<file path="src/rtl/cpu_pkg.sv">
// Shared CPU datapath constants: ALU operation encodings and default width.
// Latency: n/a (constants only).
// Backpressure: n/a.
package cpu_pkg;

  // Encoding of the add/subtract select bit
  localparam logic ALU_OP_ADD = 1'b0;
  localparam logic ALU_OP_SUB = 1'b1;

  // Default datapath width
  localparam int DATA_WIDTH = 8;

endpackage

</file>
<file path="src/rtl/pipelined_adder_if.sv">
// Operand/result bus of the pipelined adder: valid/ready in, valid/ready out.
// Latency: n/a (wiring only).
// Backpressure: out_ready from the consumer, in_ready back to the producer.
// Ports: in_valid/in_ready/a/b/sub (operand beat), out_valid/out_ready/
//        sum/carry/overflow/zero/negative (result beat).
interface pipelined_adder_if #(
  parameter int WIDTH = cpu_pkg::DATA_WIDTH
);
  logic             in_valid;
  logic             in_ready;
  logic [WIDTH-1:0] a;
  logic [WIDTH-1:0] b;
  logic             sub;
  logic             out_valid;
  logic             out_ready;
  logic [WIDTH-1:0] sum;
  logic             carry;
  logic             overflow;
  logic             zero;
  logic             negative;

  // Producer/consumer side
  modport master (
    output in_valid, a, b, sub, out_ready,
    input  in_ready, out_valid, sum, carry, overflow, zero, negative
  );

  // Adder side
  modport slave (
    input  in_valid, a, b, sub, out_ready,
    output in_ready, out_valid, sum, carry, overflow, zero, negative
  );
endinterface

</file>
<file path="src/rtl/adder_chunk.sv">
// Combinational C-bit adder slice with carry-in.
// Latency: 0 cycles (purely combinational).
// Backpressure: none.
// Ports: a_i/b_i operands, c_i carry-in, sum_o, cout_o carry-out,
//        cmsb_o carry into the MSB (for signed overflow detection).
module adder_chunk #(
  parameter int C = 4
) (
  input  logic [C-1:0] a_i,
  input  logic [C-1:0] b_i,
  input  logic         c_i,
  output logic [C-1:0] sum_o,
  output logic         cout_o,
  output logic         cmsb_o
);
  logic [C:0] full;

  assign full   = {1'b0, a_i} + {1'b0, b_i} + {{C{1'b0}}, c_i};
  assign sum_o  = full[C-1:0];
  assign cout_o = full[C];
  // The MSB sum bit is a^b^cin, so the carry into it falls out directly;
  // this also holds for a 1-bit slice.
  assign cmsb_o = full[C-1] ^ a_i[C-1] ^ b_i[C-1];
endmodule

</file>
<file path="src/rtl/pipelined_adder.sv">
// Pipelined WIDTH-bit add/subtract, one C=WIDTH/STAGES chunk per stage, with flags.
// Latency: STAGES cycles accept-to-out_valid; one beat per cycle throughput.
// Backpressure: ready_k = !valid_k || ready_k+1; stalled stages hold contents.
// Ports: clk, rst_n (async active-low), bus (slave side of pipelined_adder_if).
// WIDTH must be a multiple of STAGES, STAGES >= 1.
module pipelined_adder
  import cpu_pkg::*;
#(
  parameter int WIDTH  = DATA_WIDTH,
  parameter int STAGES = 2
) (
  input logic              clk,
  input logic              rst_n,
  pipelined_adder_if.slave bus
);
  localparam int C = WIDTH / STAGES;
  localparam int L = STAGES - 1;

  // Stage registers: each stage holds one complete in-flight beat
  logic             valid_q [STAGES];
  logic [WIDTH-1:0] a_q     [STAGES];
  logic [WIDTH-1:0] b_q     [STAGES];   // B already inverted for subtraction
  logic [WIDTH-1:0] sum_q   [STAGES];   // chunks 0..k valid after stage k
  logic             carry_q [STAGES];
  logic             ovf_q, zero_q, neg_q;

  logic [STAGES:0]  rdy;

  // What each stage would load: previous stage contents (or the input bus)
  logic             src_v [STAGES];
  logic [WIDTH-1:0] src_a [STAGES];
  logic [WIDTH-1:0] src_b [STAGES];
  logic [WIDTH-1:0] src_s [STAGES];
  logic             src_c [STAGES];

  logic [C-1:0]     chunk_a    [STAGES];
  logic [C-1:0]     chunk_b    [STAGES];
  logic [C-1:0]     chunk_sum  [STAGES];
  logic             chunk_cout [STAGES];
  logic             chunk_cmsb [STAGES];

  logic [WIDTH-1:0] sum_d [STAGES];
  logic             ovf_d, zero_d, neg_d;

  // Ready ripples backwards from the consumer in the same cycle
  always_comb begin
    rdy[STAGES] = bus.out_ready;
    for (int k = STAGES - 1; k >= 0; k--) begin
      rdy[k] = !valid_q[k] || rdy[k+1];
    end
  end

  always_comb begin
    src_v[0] = bus.in_valid;
    src_a[0] = bus.a;
    src_b[0] = (bus.sub == ALU_OP_SUB) ? ~bus.b : bus.b;
    src_s[0] = '0;
    src_c[0] = bus.sub;   // +1 of the two's-complement negation
    for (int k = 1; k < STAGES; k++) begin
      src_v[k] = valid_q[k-1];
      src_a[k] = a_q[k-1];
      src_b[k] = b_q[k-1];
      src_s[k] = sum_q[k-1];
      src_c[k] = carry_q[k-1];
    end
    for (int k = 0; k < STAGES; k++) begin
      chunk_a[k] = src_a[k][k*C +: C];
      chunk_b[k] = src_b[k][k*C +: C];
    end
  end

  for (genvar g = 0; g < STAGES; g++) begin : g_chunk
    adder_chunk #(.C(C)) u_chunk (
      .a_i    (chunk_a[g]),
      .b_i    (chunk_b[g]),
      .c_i    (src_c[g]),
      .sum_o  (chunk_sum[g]),
      .cout_o (chunk_cout[g]),
      .cmsb_o (chunk_cmsb[g])
    );
  end

  always_comb begin
    for (int k = 0; k < STAGES; k++) begin
      sum_d[k]              = src_s[k];
      sum_d[k][k*C +: C]    = chunk_sum[k];
    end
    ovf_d  = chunk_cmsb[L] ^ chunk_cout[L];
    zero_d = ~|sum_d[L];
    neg_d  = sum_d[L][WIDTH-1];
  end

  always_ff @(posedge clk or negedge rst_n) begin
    if (!rst_n) begin
      for (int k = 0; k < STAGES; k++) begin
        valid_q[k] <= 1'b0;
        a_q[k]     <= '0;
        b_q[k]     <= '0;
        sum_q[k]   <= '0;
        carry_q[k] <= 1'b0;
      end
      ovf_q  <= 1'b0;
      zero_q <= 1'b0;
      neg_q  <= 1'b0;
    end else begin
      for (int k = 0; k < STAGES; k++) begin
        if (rdy[k]) begin
          valid_q[k] <= src_v[k];
          // Payload only moves with a valid beat, so the last result stays
          // visible (and stable) after it has been consumed.
          if (src_v[k]) begin
            a_q[k]     <= src_a[k];
            b_q[k]     <= src_b[k];
            sum_q[k]   <= sum_d[k];
            carry_q[k] <= chunk_cout[k];
          end
        end
      end
      if (rdy[L] && src_v[L]) begin
        ovf_q  <= ovf_d;
        zero_q <= zero_d;
        neg_q  <= neg_d;
      end
    end
  end

  assign bus.in_ready  = rdy[0];
  assign bus.out_valid = valid_q[L];
  assign bus.sum       = sum_q[L];
  assign bus.carry     = carry_q[L];
  assign bus.overflow  = ovf_q;
  assign bus.zero      = zero_q;
  assign bus.negative  = neg_q;
endmodule

</file>
<file path="src/flat_wrapper.sv">
// flat-port wrapper written by rule: the top's interface ports become plain ports
module pipelined_adder_flat import cpu_pkg::*;
#(
  parameter int WIDTH  = DATA_WIDTH,
  parameter int STAGES = 2
)
  (clk, rst_n, bus_in_valid, bus_a, bus_b, bus_sub, bus_out_ready, bus_in_ready, bus_out_valid, bus_sum, bus_carry, bus_overflow, bus_zero, bus_negative);
  pipelined_adder_if #(.WIDTH(WIDTH)) bus_i ();
  input logic clk;
  input logic rst_n;
  input wire logic [$bits(bus_i.in_valid)-1:0] bus_in_valid;
  input wire logic [$bits(bus_i.a)-1:0] bus_a;
  input wire logic [$bits(bus_i.b)-1:0] bus_b;
  input wire logic [$bits(bus_i.sub)-1:0] bus_sub;
  input wire logic [$bits(bus_i.out_ready)-1:0] bus_out_ready;
  output wire logic [$bits(bus_i.in_ready)-1:0] bus_in_ready;
  output wire logic [$bits(bus_i.out_valid)-1:0] bus_out_valid;
  output wire logic [$bits(bus_i.sum)-1:0] bus_sum;
  output wire logic [$bits(bus_i.carry)-1:0] bus_carry;
  output wire logic [$bits(bus_i.overflow)-1:0] bus_overflow;
  output wire logic [$bits(bus_i.zero)-1:0] bus_zero;
  output wire logic [$bits(bus_i.negative)-1:0] bus_negative;
  assign bus_i.in_valid = bus_in_valid;
  assign bus_i.a = bus_a;
  assign bus_i.b = bus_b;
  assign bus_i.sub = bus_sub;
  assign bus_i.out_ready = bus_out_ready;
  assign bus_in_ready = bus_i.in_ready;
  assign bus_out_valid = bus_i.out_valid;
  assign bus_sum = bus_i.sum;
  assign bus_carry = bus_i.carry;
  assign bus_overflow = bus_i.overflow;
  assign bus_zero = bus_i.zero;
  assign bus_negative = bus_i.negative;
  pipelined_adder #(.WIDTH(WIDTH), .STAGES(STAGES)) u_core (.clk(clk), .rst_n(rst_n), .bus(bus_i));
endmodule
</file>
<file path="config.mk">
export PLATFORM = asap7
export DESIGN_NAME = pipelined_adder_flat
export DESIGN_NICKNAME = d
export VERILOG_FILES = /design/src/rtl/cpu_pkg.sv /design/src/rtl/pipelined_adder_if.sv /design/src/rtl/adder_chunk.sv /design/src/rtl/pipelined_adder.sv /design/src/flat_wrapper.sv
export SDC_FILE = /design/constraint.sdc
export NUM_CORES = 1
export LEC_CHECK = 0
export BUFFER_PORTS_ARGS = -buffer_cell BUFx2_ASAP7_75t_R
export CAP_MARGIN = 20
export CORE_UTILIZATION = 30
export CORNER = TC
export CTS_CLUSTER_DIAMETER = 5
export DETAILED_ROUTE_END_ITERATION = 10
export GPL_TIMING_DRIVEN = 0
export PLACE_DENSITY = 0.59
export SETUP_SLACK_MARGIN = 20.0
export SLEW_MARGIN = 0
export SYNTH_ARGS = -nofsm -noshare
export SYNTH_HDL_FRONTEND = slang
export SYNTH_HIERARCHICAL = 1
export SYNTH_MINIMUM_KEEP_SIZE = 0
export SYNTH_SLANG_ARGS = --single-unit
export TNS_END_PERCENT = 50
</file>
<file path="constraint.sdc">
# times in ps, capacitances in fF
create_clock -name clk -period 595 [get_ports clk]
set_clock_uncertainty 10 [all_clocks]
set_input_delay 89.25 -clock clk [delete_from_list [all_inputs] [get_ports clk]]
set_output_delay 89.25 -clock clk [all_outputs]
set_load 10 [all_outputs]
</file>
Yosys cells after proc, flatten, opt, wreduce, memory -nomap -nowiden
Index checks and enable logic that the tools add are counted.
- register bits: 35
- bits in latches: 0
- memory bits (writable): 0
- memory bits (read-only): 0
- input bits: 21
- word-level logic and storage cells: 29
- memories kept: 0
- add/subtract/negate cells: 4
- multiply operators: 0
- div/mod/pow operators: 0
- $lt $le $gt $ge: 0
- equal/unequal tests: 0
- shifts and indexed selects: 0
- muxes and demuxes: 1
- bitwise logic cells: 4
- reduce and logical (&&, ||, !) cells: 9
- operator list (operator ; count):
    adder 4 x 4 -> 5 bit ; 2
    adder 5 x 1 -> 5 bit ; 2
    two-way mux 8 bit ; 1
    inverter 8 bit ; 1
    OR reduction 8 bit ; 1
    AND reduction 2 bit ; 2
    logical NOT 1 bit ; 3
    XOR 1 bit ; 3
    logical OR 1 bit ; 2
    logical AND 1 bit ; 1

Longest topological paths before layout
Gate-level depths: netlist (run 1).
- word-level depth: 5
- gate-level depth with buffers: 10
- depth with buffers taken out: 10

Modules after synthesis
The synthesis (run 1) kept the hierarchy.
- modules (own cells, without submodules) (module ; times used ; cells each ; area an instance (µm²) ; seq. area each (µm²)):
    pipelined_adder ; 1 ; 123 ; 18.721 ; 9.856
    adder_chunk at u_core.g_chunk[1].u_chunk ; 1 ; 23 ; 2.741 ; 0.000
    adder_chunk at u_core.g_chunk[0].u_chunk ; 1 ; 14 ; 1.793 ; 0.000

Worst setup path before layout (run 1)
Ideal clock, no wire load.
- kind: reg2reg
- start point: register u_core/a_q[12] (netlist bit)
- end point: register u_core.zero_q (netlist: u_core/bus.zero)
- setup time: 26.9 ps
- arrival: 312.2 ps
- required time: 558.1 ps
- setup slack: 245.8 ps
- cell stages (with the launch flop): 10
- path buffers: 0
- cells stage by stage: DFFASRHQNx1 -> INVx1 -> FAx1 -> INVx1 -> FAx1 -> XOR2x2 -> XNOR2x2 -> OR4x1 -> OR5x1 -> OAI21x1
- RTL lines (item ; line ; source):
    start: declaration ; pipelined_adder.sv:21 ; logic [WIDTH-1:0] a_q [STAGES];
    start signal: indexed assignment ; pipelined_adder.sv:112 ; a_q[k] <= src_a[k];
    end signal: assignment ; pipelined_adder.sv:121 ; zero_q <= zero_d;
    end: declaration ; pipelined_adder.sv:25 ; logic ovf_q, zero_q, neg_q;

==> flow_metrics.py, run 1 <==
metrics = {
    "placement": {
        "dp.cells": 283,
        "io_buffers": 34,
        "place_congestion": 0.533,
        "post-dp-hpwl_microns": 296,
        "pre_cts_slack_ps": 225,
    },
    "global_routing": {
        "grt_pass1_vias": 1413,
        "grt-ovfl-total": 0,
        "grt_max_degree": 27,
        "grt_pass1_wl_microns": 616,
        "grt_usage_pct": 4.20,
    },
    "power": {
        "p_leak_nw": 17.7,
        "ir_worst_vdd_v": 0.00192,
        "p_per_area_mw_per_mm2": 7130,
    },
    "timing": {
        "slew_headroom_pct": 62.8,
        "fin_ws_ps": 234,
        "slew_viol_final": 0,
        "hold_violations": 0,
        "finalSetupViolations": 0,
        "fmax_mhz": 2770,
        "rsz0062_at_grt": "false",
        "fin_tns_setup_ps": 0,
        "period_minus_slack_ps": 361,
        "finalCritPeriodShare_pct": 60.7,
        "tightest_slew_ps": 119,
    },
    "route": {
        "ant_nets": 0,
        "dr_total_vias": 1493,
        "drc_errors": 0,
        "drt_iter0_drc": 35,
        "wl_microns": 363,
        "vias_per_cell": 5.20,
        "detail_route.first_pass.iterations": 3,
        "wl_per_cell_microns": 1.26,
    },
    "final_layout": {
        "syn_to_final_growth_pct": 24.6,
        "drive_gt1_share_pct": 42.2,
        "instances_no_fill": 287,
        "nets": 249,
        "fin_util_pct": 38.3,
        "diodes": 0,
    },
    "worst_setup_path": {
        "worstSetupPathType": "reg2reg",
        "critPathLaunch": "u_core/a_q[12]$_DFFE_PN0P_",
        "critPathLaunchType": "register",
        "rr_startpoint": "u_core/a_q[12]$_DFFE_PN0P_",
        "r2r_slack_ps": 234,
        "cp.arrival_ps": 390,
        "cp.required_ps": 623,
        "r2r-end": "u_core/bus.zero$_DFFE_PN0P_",
        "setup.worst_path.end": "u_core/bus.zero$_DFFE_PN0P_",
        "cp_max_fo": 2,
        "reg2reg_depth": 9,
        "endpoint_kind": "register",
    },
    "cts": {
        "clk_latency_ps": 53,
        "ctsRootBufferMaster": "BUFx2",
        "cts_resized": 0,
        "cts_htree_levels": 1,
        "ctsHoldBuffers": 0,
        "cts_buffer_depth": 2,
        "cts_sinks": 26,
        "tritoncts": "done",
        "cts_setup_buffers": 0,
        "cts_buffers": 3,
        "clk_pin_slew_worst_paths_ps": 47,
    },
    "synth": {
        "avgSynthCellArea_sq_um": 0.145,
        "synth.most_common_cell": "INVx1",
        "yosysUniqueCellTypes": 28,
        "synthTopCellsByCount": "29 x INVx1, 26 x DFFASRHQNx1, 16 x OA21x2, 11 x NOR2x1, 9 x AO21x1",
        "yosysWarningCount": 35,
        "synthCells": 160,
        "netlist.area_leader.share_pct": 42.4,
        "synth_top_area_cell": "DFFASRHQNx1",
        "postSynth.asyncResetShare_pct": 100,
        "yosys-top-cells-area": "DFFASRHQNx1 42%, OA21x2 7.0%, XNOR2x2 5.5%, INVx1 5.5%, XOR2x2 4.8%",
        "syn_area_sq_um": 23.3,
        "ys.flop_type": "DFFASRHQNx1",
        "ys_seq_area_share_pct": 42.4,
        "ys_ff_latch": 26,
    },
    "floorplan": {
        "fp.dieH_microns": 10.8,
        "coreArea_sq_um": 75.6,
        "die_area_sq_um": 117,
        "die_width_microns": 10.8,
        "io_pins": 35,
        "rows": 32,
        "initial_core_util_pct": 30.8,
    },
    "run": {
        "drv_cap": 0,
    },
    "worst_hold_path": {
        "hp-class": "in2async",
    },
    "status": {
        "status": "finished clean",
    },
}
report_power, final:
| part | total [W] | internal [W] | switching, W | leakage, nW |
|---|---|---|---|---|
| logic | 0.000114 | 0.0000476 | 0.0000667 | 12.7 |
| registers | 0.0000700 | 0.0000624 | 0.00000758 | 4.68 |
| clock network | 0.0000224 | 0.00000599 | 0.0000164 | 0.281 |
| total | 0.000207 | 0.000116 | 0.0000906 | 17.7 |
layout by cell type, fill, tap and decap left out:
master	instances
AO21x1	9
AO21x2	3
AO22x2	2
AOI21x1	5
BUFx12f	1
BUFx2	42
BUFx3	1
BUFx6f	3
DFFASRHQNx1	26
FAx1	4
INVx1	29
INVx3	2
MAJx2	5
MAJx3	1
NAND2x1	7
NOR2x1	11
OA21x2	16
OA31x2	1
OAI21x1	1
OAI22x1	1
OR2x2	2
OR3x1	7
OR4x1	1
OR5x1	1
TIEHIx1	26
XNOR2x1	1
XNOR2x2	8
XOR2x2	7
area by class of cell:
type	count	area, sq um
fill	403	46.6
inverter	30	1.34
tap	64	1.87
multi-input combinational	93	10.9
tie	26	1.14
buffer	10	1.15
sequential	26	9.86
timing repair buffer	34	2.48
clock buffer	3	0.219
clock inverter	1	0.0729
stage by stage:
step / area, sq um / hold slack [ps] / total power (W)
2_1_floorplan: 24.3 / 44.8 / 0.000168
3_3_place_gp: 28.7 / 47.0 / 0.000186
3_5_place_dp: 28.7 / 47.5 / 0.000187
4_1_cts: 29.0 / 36.1 / 0.000208
5_1_grt: 29.0 / 35.0 / 0.000214
6_report: 29.0 / 33.3 / 0.000207
worst min path at each step:
| stage | to | slack (ps) | cells after the start |
|---|---|---|---|
| after detailed placement | u_core/bus.zero$_DFFE_PN0P_ | 48 | 1 |
| final | u_core/bus.carry$_DFFE_PN0P_ | 33 | 1 |
| after global placement | u_core/bus.zero$_DFFE_PN0P_ | 47 | 1 |
| after CTS | u_core/a_q[12]$_DFFE_PN0P_ | 36 | 2 |
| after floorplan | u_core/bus.zero$_DFFE_PN0P_ | 45 | 1 |
| after global routing | u_core/a_q[15]$_DFFE_PN0P_ | 35 | 2 |
cells by family (layout without fill, tap and decap cells):
| family | after synthesis | after routing | share of synthesized area (%) |
|---|---|---|---|
| buffers and inverters | 40 | 78 | 10.7 |
| AOI/OAI and AO/OA | 38 | 38 | 17.6 |
| and+or+nand+nor | 29 | 29 | 11.1 |
| DFF | 26 | 26 | 42.4 |
| xor gates and xnor gates | 16 | 16 | 11.1 |
| adders and majority gates | 10 | 10 | 6.96 |
| other | 1 | 26 | 0.188 |
layer usage:
layer	share of wire (%)	routed length, microns	global-route usage [%]
M4	12	45	2.25
M2	41	150	9.32
M6	0	0	0
M7	0	0	0
M5	2.8	10	1.59
M3	43	157	7.58
registers in the layout, indices dropped and copies added, names as in the netlist:
signal and cells:
u_core/src_v 1, u_core/a_q 4, u_core/carry_q 1, u_core/bus.overflow 1
u_core/bus.sum 8, u_core/bus.zero 1, u_core/src_s 4, u_core/b_q 4
u_core/bus.carry 1, u_core/bus.out_valid 1
critical path, cell delays in order (launching register included):
cell and delay, ps:
DFFASRHQNx1 72, INVx1 20, FAx1 23, INVx1 22
FAx1 27, XOR2x2 43, XNOR2x2 36, OR4x1 33
OR5x1 49, OAI21x1 10
No activity file was read; power rests on OpenSTA's default activity.
==> inputs of run 2 (changes only) <==
--- a/config.mk
+++ b/config.mk
@@ -12,7 +12,7 @@
 export CTS_CLUSTER_DIAMETER = 5
 export DETAILED_ROUTE_END_ITERATION = 10
 export GPL_TIMING_DRIVEN = 0
-export PLACE_DENSITY = 0.59
+export PLACE_DENSITY = 0.61
 export SETUP_SLACK_MARGIN = 20.0
 export SLEW_MARGIN = 0
 export SYNTH_ARGS = -nofsm -noshare
==> constraint.sdc (replaced) <==
# times in ps, capacitances in fF
create_clock -name clk -period 320 [get_ports clk]
set_clock_uncertainty 10 [all_clocks]
set_input_delay 48 -clock clk [delete_from_list [all_inputs] [get_ports clk]]
set_output_delay 48 -clock clk [all_outputs]
set_load 10 [all_outputs]
==> flow_metrics.py, run 2 (synthesis gave the netlist of run 1 again) <==
metrics = {
    "cts": {
        "clk_latency_ps": 51,
        "ctsRootBufferMaster": "BUFx2",
        "cts_buffer_depth": 2,
        "cts_htree_levels": 1,
        "cts_buffers": 3,
        "cts_sinks": 26,
        "tritoncts": "done",
        "clk_pin_slew_worst_paths_ps": 46,
    },
    "worst_setup_path": {
        "reg2reg_depth": 11,
        "r2r-end": "u_core/bus.overflow$_DFFE_PN0P_",
        "rr_startpoint": "u_core/a_q[12]$_DFFE_PN0P_",
        "cp.arrival_ps": 384,
        "cp_max_fo": 2,
        "worstSetupPathType": "reg2reg",
        "cp.required_ps": 346,
        "r2r_slack_ps": -38,
        "critPathLaunchType": "register",
        "endpoint_kind": "register",
    },
    "route": {
        "drt_iter0_drc": 5,
        "dr_total_vias": 1469,
        "detail_route.first_pass.iterations": 3,
        "vias_per_cell": 4.91,
        "ant_nets": 0,
        "wl_microns": 366,
        "drc_errors": 0,
        "wl_per_cell_microns": 1.22,
    },
    "final_layout": {
        "diodes": 0,
        "mostFrequentLayoutCells": "48 x BUFx2, 27 x INVx1, 26 x DFFASRHQNx1, 26 x TIEHIx1, 16 x OA21x2",
        "syn_to_final_growth_pct": 28.9,
        "drive_gt1_share_pct": 46.0,
        "largest_register_ffs": 8,
        "nets": 261,
        "final_common_cell": "BUFx2",
        "stdcell_area_sq_um": 30.0,
        "instances_no_fill": 299,
        "fillers": 404,
    },
    "floorplan": {
        "coreArea_sq_um": 75.6,
        "initial_core_util_pct": 30.8,
        "fp.dieH_microns": 10.8,
        "rows": 32,
        "die_width_microns": 10.8,
        "io_pins": 35,
        "die_area_sq_um": 117,
    },
    "run": {
        "drv_cap": 0,
    },
    "global_routing": {
        "grt_max_degree": 27,
        "grt-ovfl-total": 0,
        "grt_pass1_wl_microns": 623,
        "grt_usage_pct": 4.20,
        "grt_pass1_vias": 1446,
    },
    "power": {
        "p_leak_nw": 18.8,
        "p_total_w": 0.000392,
        "p_per_area_mw_per_mm2": 13100,
        "ir_worst_vdd_v": 0.00351,
    },
    "placement": {
        "dp.cells": 283,
        "pre_cts_slack_ps": -42.1,
        "io_buffers": 34,
        "place_congestion": 0.536,
        "place_area_sq_um": 28.7,
        "post-dp-hpwl_microns": 299,
    },
    "status": {
        "status": "finished with violations",
        "violations": "negative setup slack",
    },
    "timing": {
        "period_minus_slack_ps": 358,
        "finalSetupViolations": 3,
        "finalCritPeriodShare_pct": 112,
        "fin_ws_ps": -37.7,
        "hold_ws_ps": 12.3,
        "slew_headroom_pct": 64.4,
        "fmax_mhz": 2800,
        "hold_violations": 0,
        "rsz0062_at_grt": "true",
        "slew_viol_final": 0,
        "tightest_slew_ps": 114,
    },
    "worst_hold_path": {
        "hp-class": "in2async",
    },
}
run 2: changes by cell type in the layout (fill, tap and decap cells not counted), sizes merged:
cell and delta:
BUF +12
run 2: report_power, final:
group	internal, W	leakage, nW	switching [W]	total, W
Clock	0.0000111	0.281	0.0000298	0.0000410
Sequential	0.000116	4.68	0.0000141	0.000130
Combinational	0.0000948	13.8	0.000126	0.000221
run 2: cell type report:
type,count,area [sq um],share of cell area [%]
Timing Repair Buffer,46,3.44,11.5
Sequential cell,26,9.86,32.9
Multi-Input combinational cell,93,10.9,36.2
Clock inverter,1,0.0729,0.243
Inverter,30,1.37,4.57
Clock buffer,3,0.219,0.730
Tie cell,26,1.14,3.79
Tap cell,64,1.87,6.23
Buffer,10,1.15,3.84
run 2: stage by stage:
stage	TNS, ps	utilization (%)
6_report	-74.4	39.7
5_1_grt	-105	39.7
4_1_cts	-67.9	39.4
3_5_place_dp	-76.9	38.0
3_3_place_gp	-70.6	38.0
2_1_floorplan	-39.0	-
run 2: how the worst max path moves through the flow:
stage / start / depth (start not counted) / endpoint
finish: u_core/a_q[12]$_DFFE_PN0P_ / 11 / u_core/bus.overflow$_DFFE_PN0P_
global route: u_core/a_q[12]$_DFFE_PN0P_ / 9 / u_core/bus.zero$_DFFE_PN0P_
CTS: u_core/a_q[12]$_DFFE_PN0P_ / 9 / u_core/bus.zero$_DFFE_PN0P_
detailed placement: u_core/a_q[12]$_DFFE_PN0P_ / 9 / u_core/bus.zero$_DFFE_PN0P_
global placement: u_core/a_q[12]$_DFFE_PN0P_ / 9 / u_core/bus.zero$_DFFE_PN0P_
floorplan: u_core/a_q[12]$_DFFE_PN0P_ / 9 / u_core/bus.zero$_DFFE_PN0P_
run 2: repair_timing:
| action | in CTS | in global routing |
|---|---|---|
| setup buffers | 4 | 2 |
| pin swaps | 5 | 4 |
| endpoints found under the setup margin | 5 | 5 |
| hold endpoints to repair | 31 | 0 |
| hold buffers | 6 | 0 |
| gates resized for setup | 2 | 0 |
run 2: worst max-delay path, cell delays in order (launching register included):
cell and delay, ps:
DFFASRHQNx1 67, INVx1 16, FAx1 28, INVx1 24, FAx1 34, BUFx3 28
INVx2 7, MAJx3 29, MAJx2 28, XOR2x2 33, OR3x1 15, OA21x2 21
run 2: metal layers:
layer | vias up | wire (microns) | track usage, %
M1 | 613 | - | -
M4 | 9 | 35 | 1.75
M3 | 52 | 163 | 7.56
M2 | 795 | 156 | 9.79
M5 | 0 | 10 | 1.63
M6 | 0 | 0 | 0
M7 | - | 0 | 0
==> inputs of run 3 (changes only) <==
--- a/config.mk
+++ b/config.mk
@@ -14,6 +14,7 @@
 export GPL_TIMING_DRIVEN = 0
 export PLACE_DENSITY = 0.61
 export SETUP_SLACK_MARGIN = 20.0
+export SKIP_CTS_REPAIR_TIMING = 1
 export SLEW_MARGIN = 0
 export SYNTH_ARGS = -nofsm -noshare
 export SYNTH_HDL_FRONTEND = slang
==> flow_metrics.py, run 3 (synthesis gave the netlist of run 1 again) <==
metrics = {
    "route": {
        "drc_errors": 0,
        "wl_per_cell_microns": 1.23,
        "ant_nets": 0,
        "wl_m2_microns": 153,
        "drt_iter0_drc": 3,
        "dr_wl_m4_microns": 38,
        "route.m3.wl_microns": 160,
        "vias_per_cell": 5.01,
        "dr_total_vias": 1482,
        "wl_microns": 363,
        "detail_route.first_pass.iterations": 2,
    },
    "timing": {
        "fmax_mhz": 2790,
        "tightest_slew_ps": 114,
        "fin_ws_ps": -38.8,
        "period_minus_slack_ps": 359,
        "finalCritPeriodShare_pct": 112,
        "hold_ws_ps": 12.0,
        "finalSetupViolations": 2,
        "rsz0062_at_grt": "true",
        "slew_headroom_pct": 64.4,
        "slew_viol_final": 0,
        "hold_violations": 0,
    },
    "worst_setup_path": {
        "endpoint_kind": "register",
        "cpPeakStageDelay_ps": 72,
        "cp_slowest_cell": "DFFASRHQNx1",
        "cp.required_ps": 347,
        "crit_buf_inv": 2,
        "critPathTopFamily": "simple AND/OR/NAND/NOR gates",
        "cp.arrival_ps": 386,
        "critPathLaunchType": "register",
        "path_cells": "INVx1 > FAx1 > INVx1 > FAx1 > XOR2x2 > XNOR2x2 > OR4x1 > OR5x1 > OAI21x1",
        "worstSetupPathType": "reg2reg",
        "cp_max_fo": 2,
    },
    "placement": {
        "io_buffers": 34,
        "post-dp-hpwl_microns": 299,
        "place_congestion": 0.536,
    },
    "final_layout": {
        "nets": 258,
        "largest_register_ffs": 8,
        "diodes": 0,
        "mostFrequentLayoutCells": "48 x BUFx2, 28 x INVx1, 26 x DFFASRHQNx1, 26 x TIEHIx1, 16 x OA21x2",
        "syn_to_final_growth_pct": 27.7,
        "fin_util_pct": 39.3,
        "final_common_cell": "BUFx2",
        "drive_gt1_share_pct": 44.8,
    },
    "status": {
        "status": "finished with violations",
        "violations": "negative setup slack",
    },
    "cts": {
        "clk_latency_ps": 52,
        "cts_sinks": 26,
        "cts_buffer_depth": 2,
        "ctsRootBufferMaster": "BUFx2",
        "tritoncts": "done",
        "cts_buffers": 3,
        "cts_htree_levels": 1,
        "clk_pin_slew_worst_paths_ps": 46,
    },
    "global_routing": {
        "grt_pass1_wl_microns": 609,
        "grt_usage_pct": 4.12,
        "grt-ovfl-total": 0,
        "grt_pass1_vias": 1386,
        "grt_max_degree": 27,
    },
    "power": {
        "power.internal_w": 0.000219,
        "switching_share_pct": 43.5,
        "power_frac_seq_pct": 33.5,
        "p_total_w": 0.000388,
        "p_per_area_mw_per_mm2": 13100,
        "switching_power_w": 0.000169,
        "pwr-share-clk_pct": 10.6,
        "ir_worst_vdd_v": 0.00350,
        "p_leak_nw": 18.5,
        "combPwrFrac_pct": 55.9,
    },
    "floorplan": {
        "rows": 32,
        "io_pins": 35,
        "die_width_microns": 10.8,
        "fp.dieH_microns": 10.8,
        "die_area_sq_um": 117,
        "coreArea_sq_um": 75.6,
        "initial_core_util_pct": 30.8,
    },
    "worst_hold_path": {
        "hp-class": "in2async",
    },
    "run": {
        "drv_cap": 0,
    },
}
run 3: cell count changes in the layout (fill, tap and decap cells not counted):
cell,before,now
INVx2,2,1
BUFx3,7,4
INVx1,27,28
run 3: power groups by stage:
stage | logic [W] | registers [W] | clock network [W]
after floorplan | 0.000181 | 0.000132 | 0
after global placement | 0.000213 | 0.000133 | 0
after detailed placement | 0.000214 | 0.000134 | 0
after CTS | 0.000214 | 0.000130 | 0.0000416
after global routing | 0.000227 | 0.000132 | 0.0000441
final | 0.000217 | 0.000130 | 0.0000410
run 3: final cells by class:
cell class,count,area (sq um)
clock buffers,3,0.219
repair buffers,43,3.18
fillers,397,45.9
tie cells,26,1.14
plain buffers,10,1.15
clock inverters,1,0.0729
inverters,30,1.36
flip-flops and latches,26,9.86
multi-input cells,93,10.9
well taps,64,1.87
run 3: through the flow:
stage	cells	instance area [sq um]	setup TNS [ps]	setup WS, ps
3_5_place_dp	283	28.7	-76.9	-42.1
2_1_floorplan	185	24.3	-39.0	-28.8
3_3_place_gp	283	28.7	-70.6	-41.2
5_1_grt	296	29.7	-102	-49.8
4_1_cts	287	29.0	-74.2	-42.8
6_report	296	29.7	-73.9	-38.8
run 3: worst paths after layout:
check | from | to | slack [ps] | depth (start not counted)
max | u_core/carry_q[1]$_DFFE_PN0P_ | u_core/bus.zero$_DFFE_PN0P_ | -39 | 9
min | rst_n | u_core/bus.sum[7]$_DFFE_PN0P_ | 12 | 2
max reg2reg | u_core/carry_q[1]$_DFFE_PN0P_ | u_core/bus.zero$_DFFE_PN0P_ | -39 | 9
min reg2reg | u_core/bus.zero$_DFFE_PN0P_ | u_core/bus.zero$_DFFE_PN0P_ | 46 | 1
max in group asynchronous | rst_n | u_core/b_q[15]$_DFFE_PN0P_ | 261 | 2
min in group clk | bus_a[4] | u_core/a_q[12]$_DFFE_PN0P_ | 15 | 3
run 3: metal layers:
| metal | share of wire (%) | vias up | global-route usage, % |
|---|---|---|---|
| M3 | 44 | 57 | 7.26 |
| M4 | 10 | 9 | 1.75 |
| M2 | 42 | 809 | 9.72 |
| M7 | 0 | - | 0 |
| M5 | 2.8 | 0 | 1.63 |
| M1 | - | 607 | - |
| M6 | 0 | 0 | 0 |
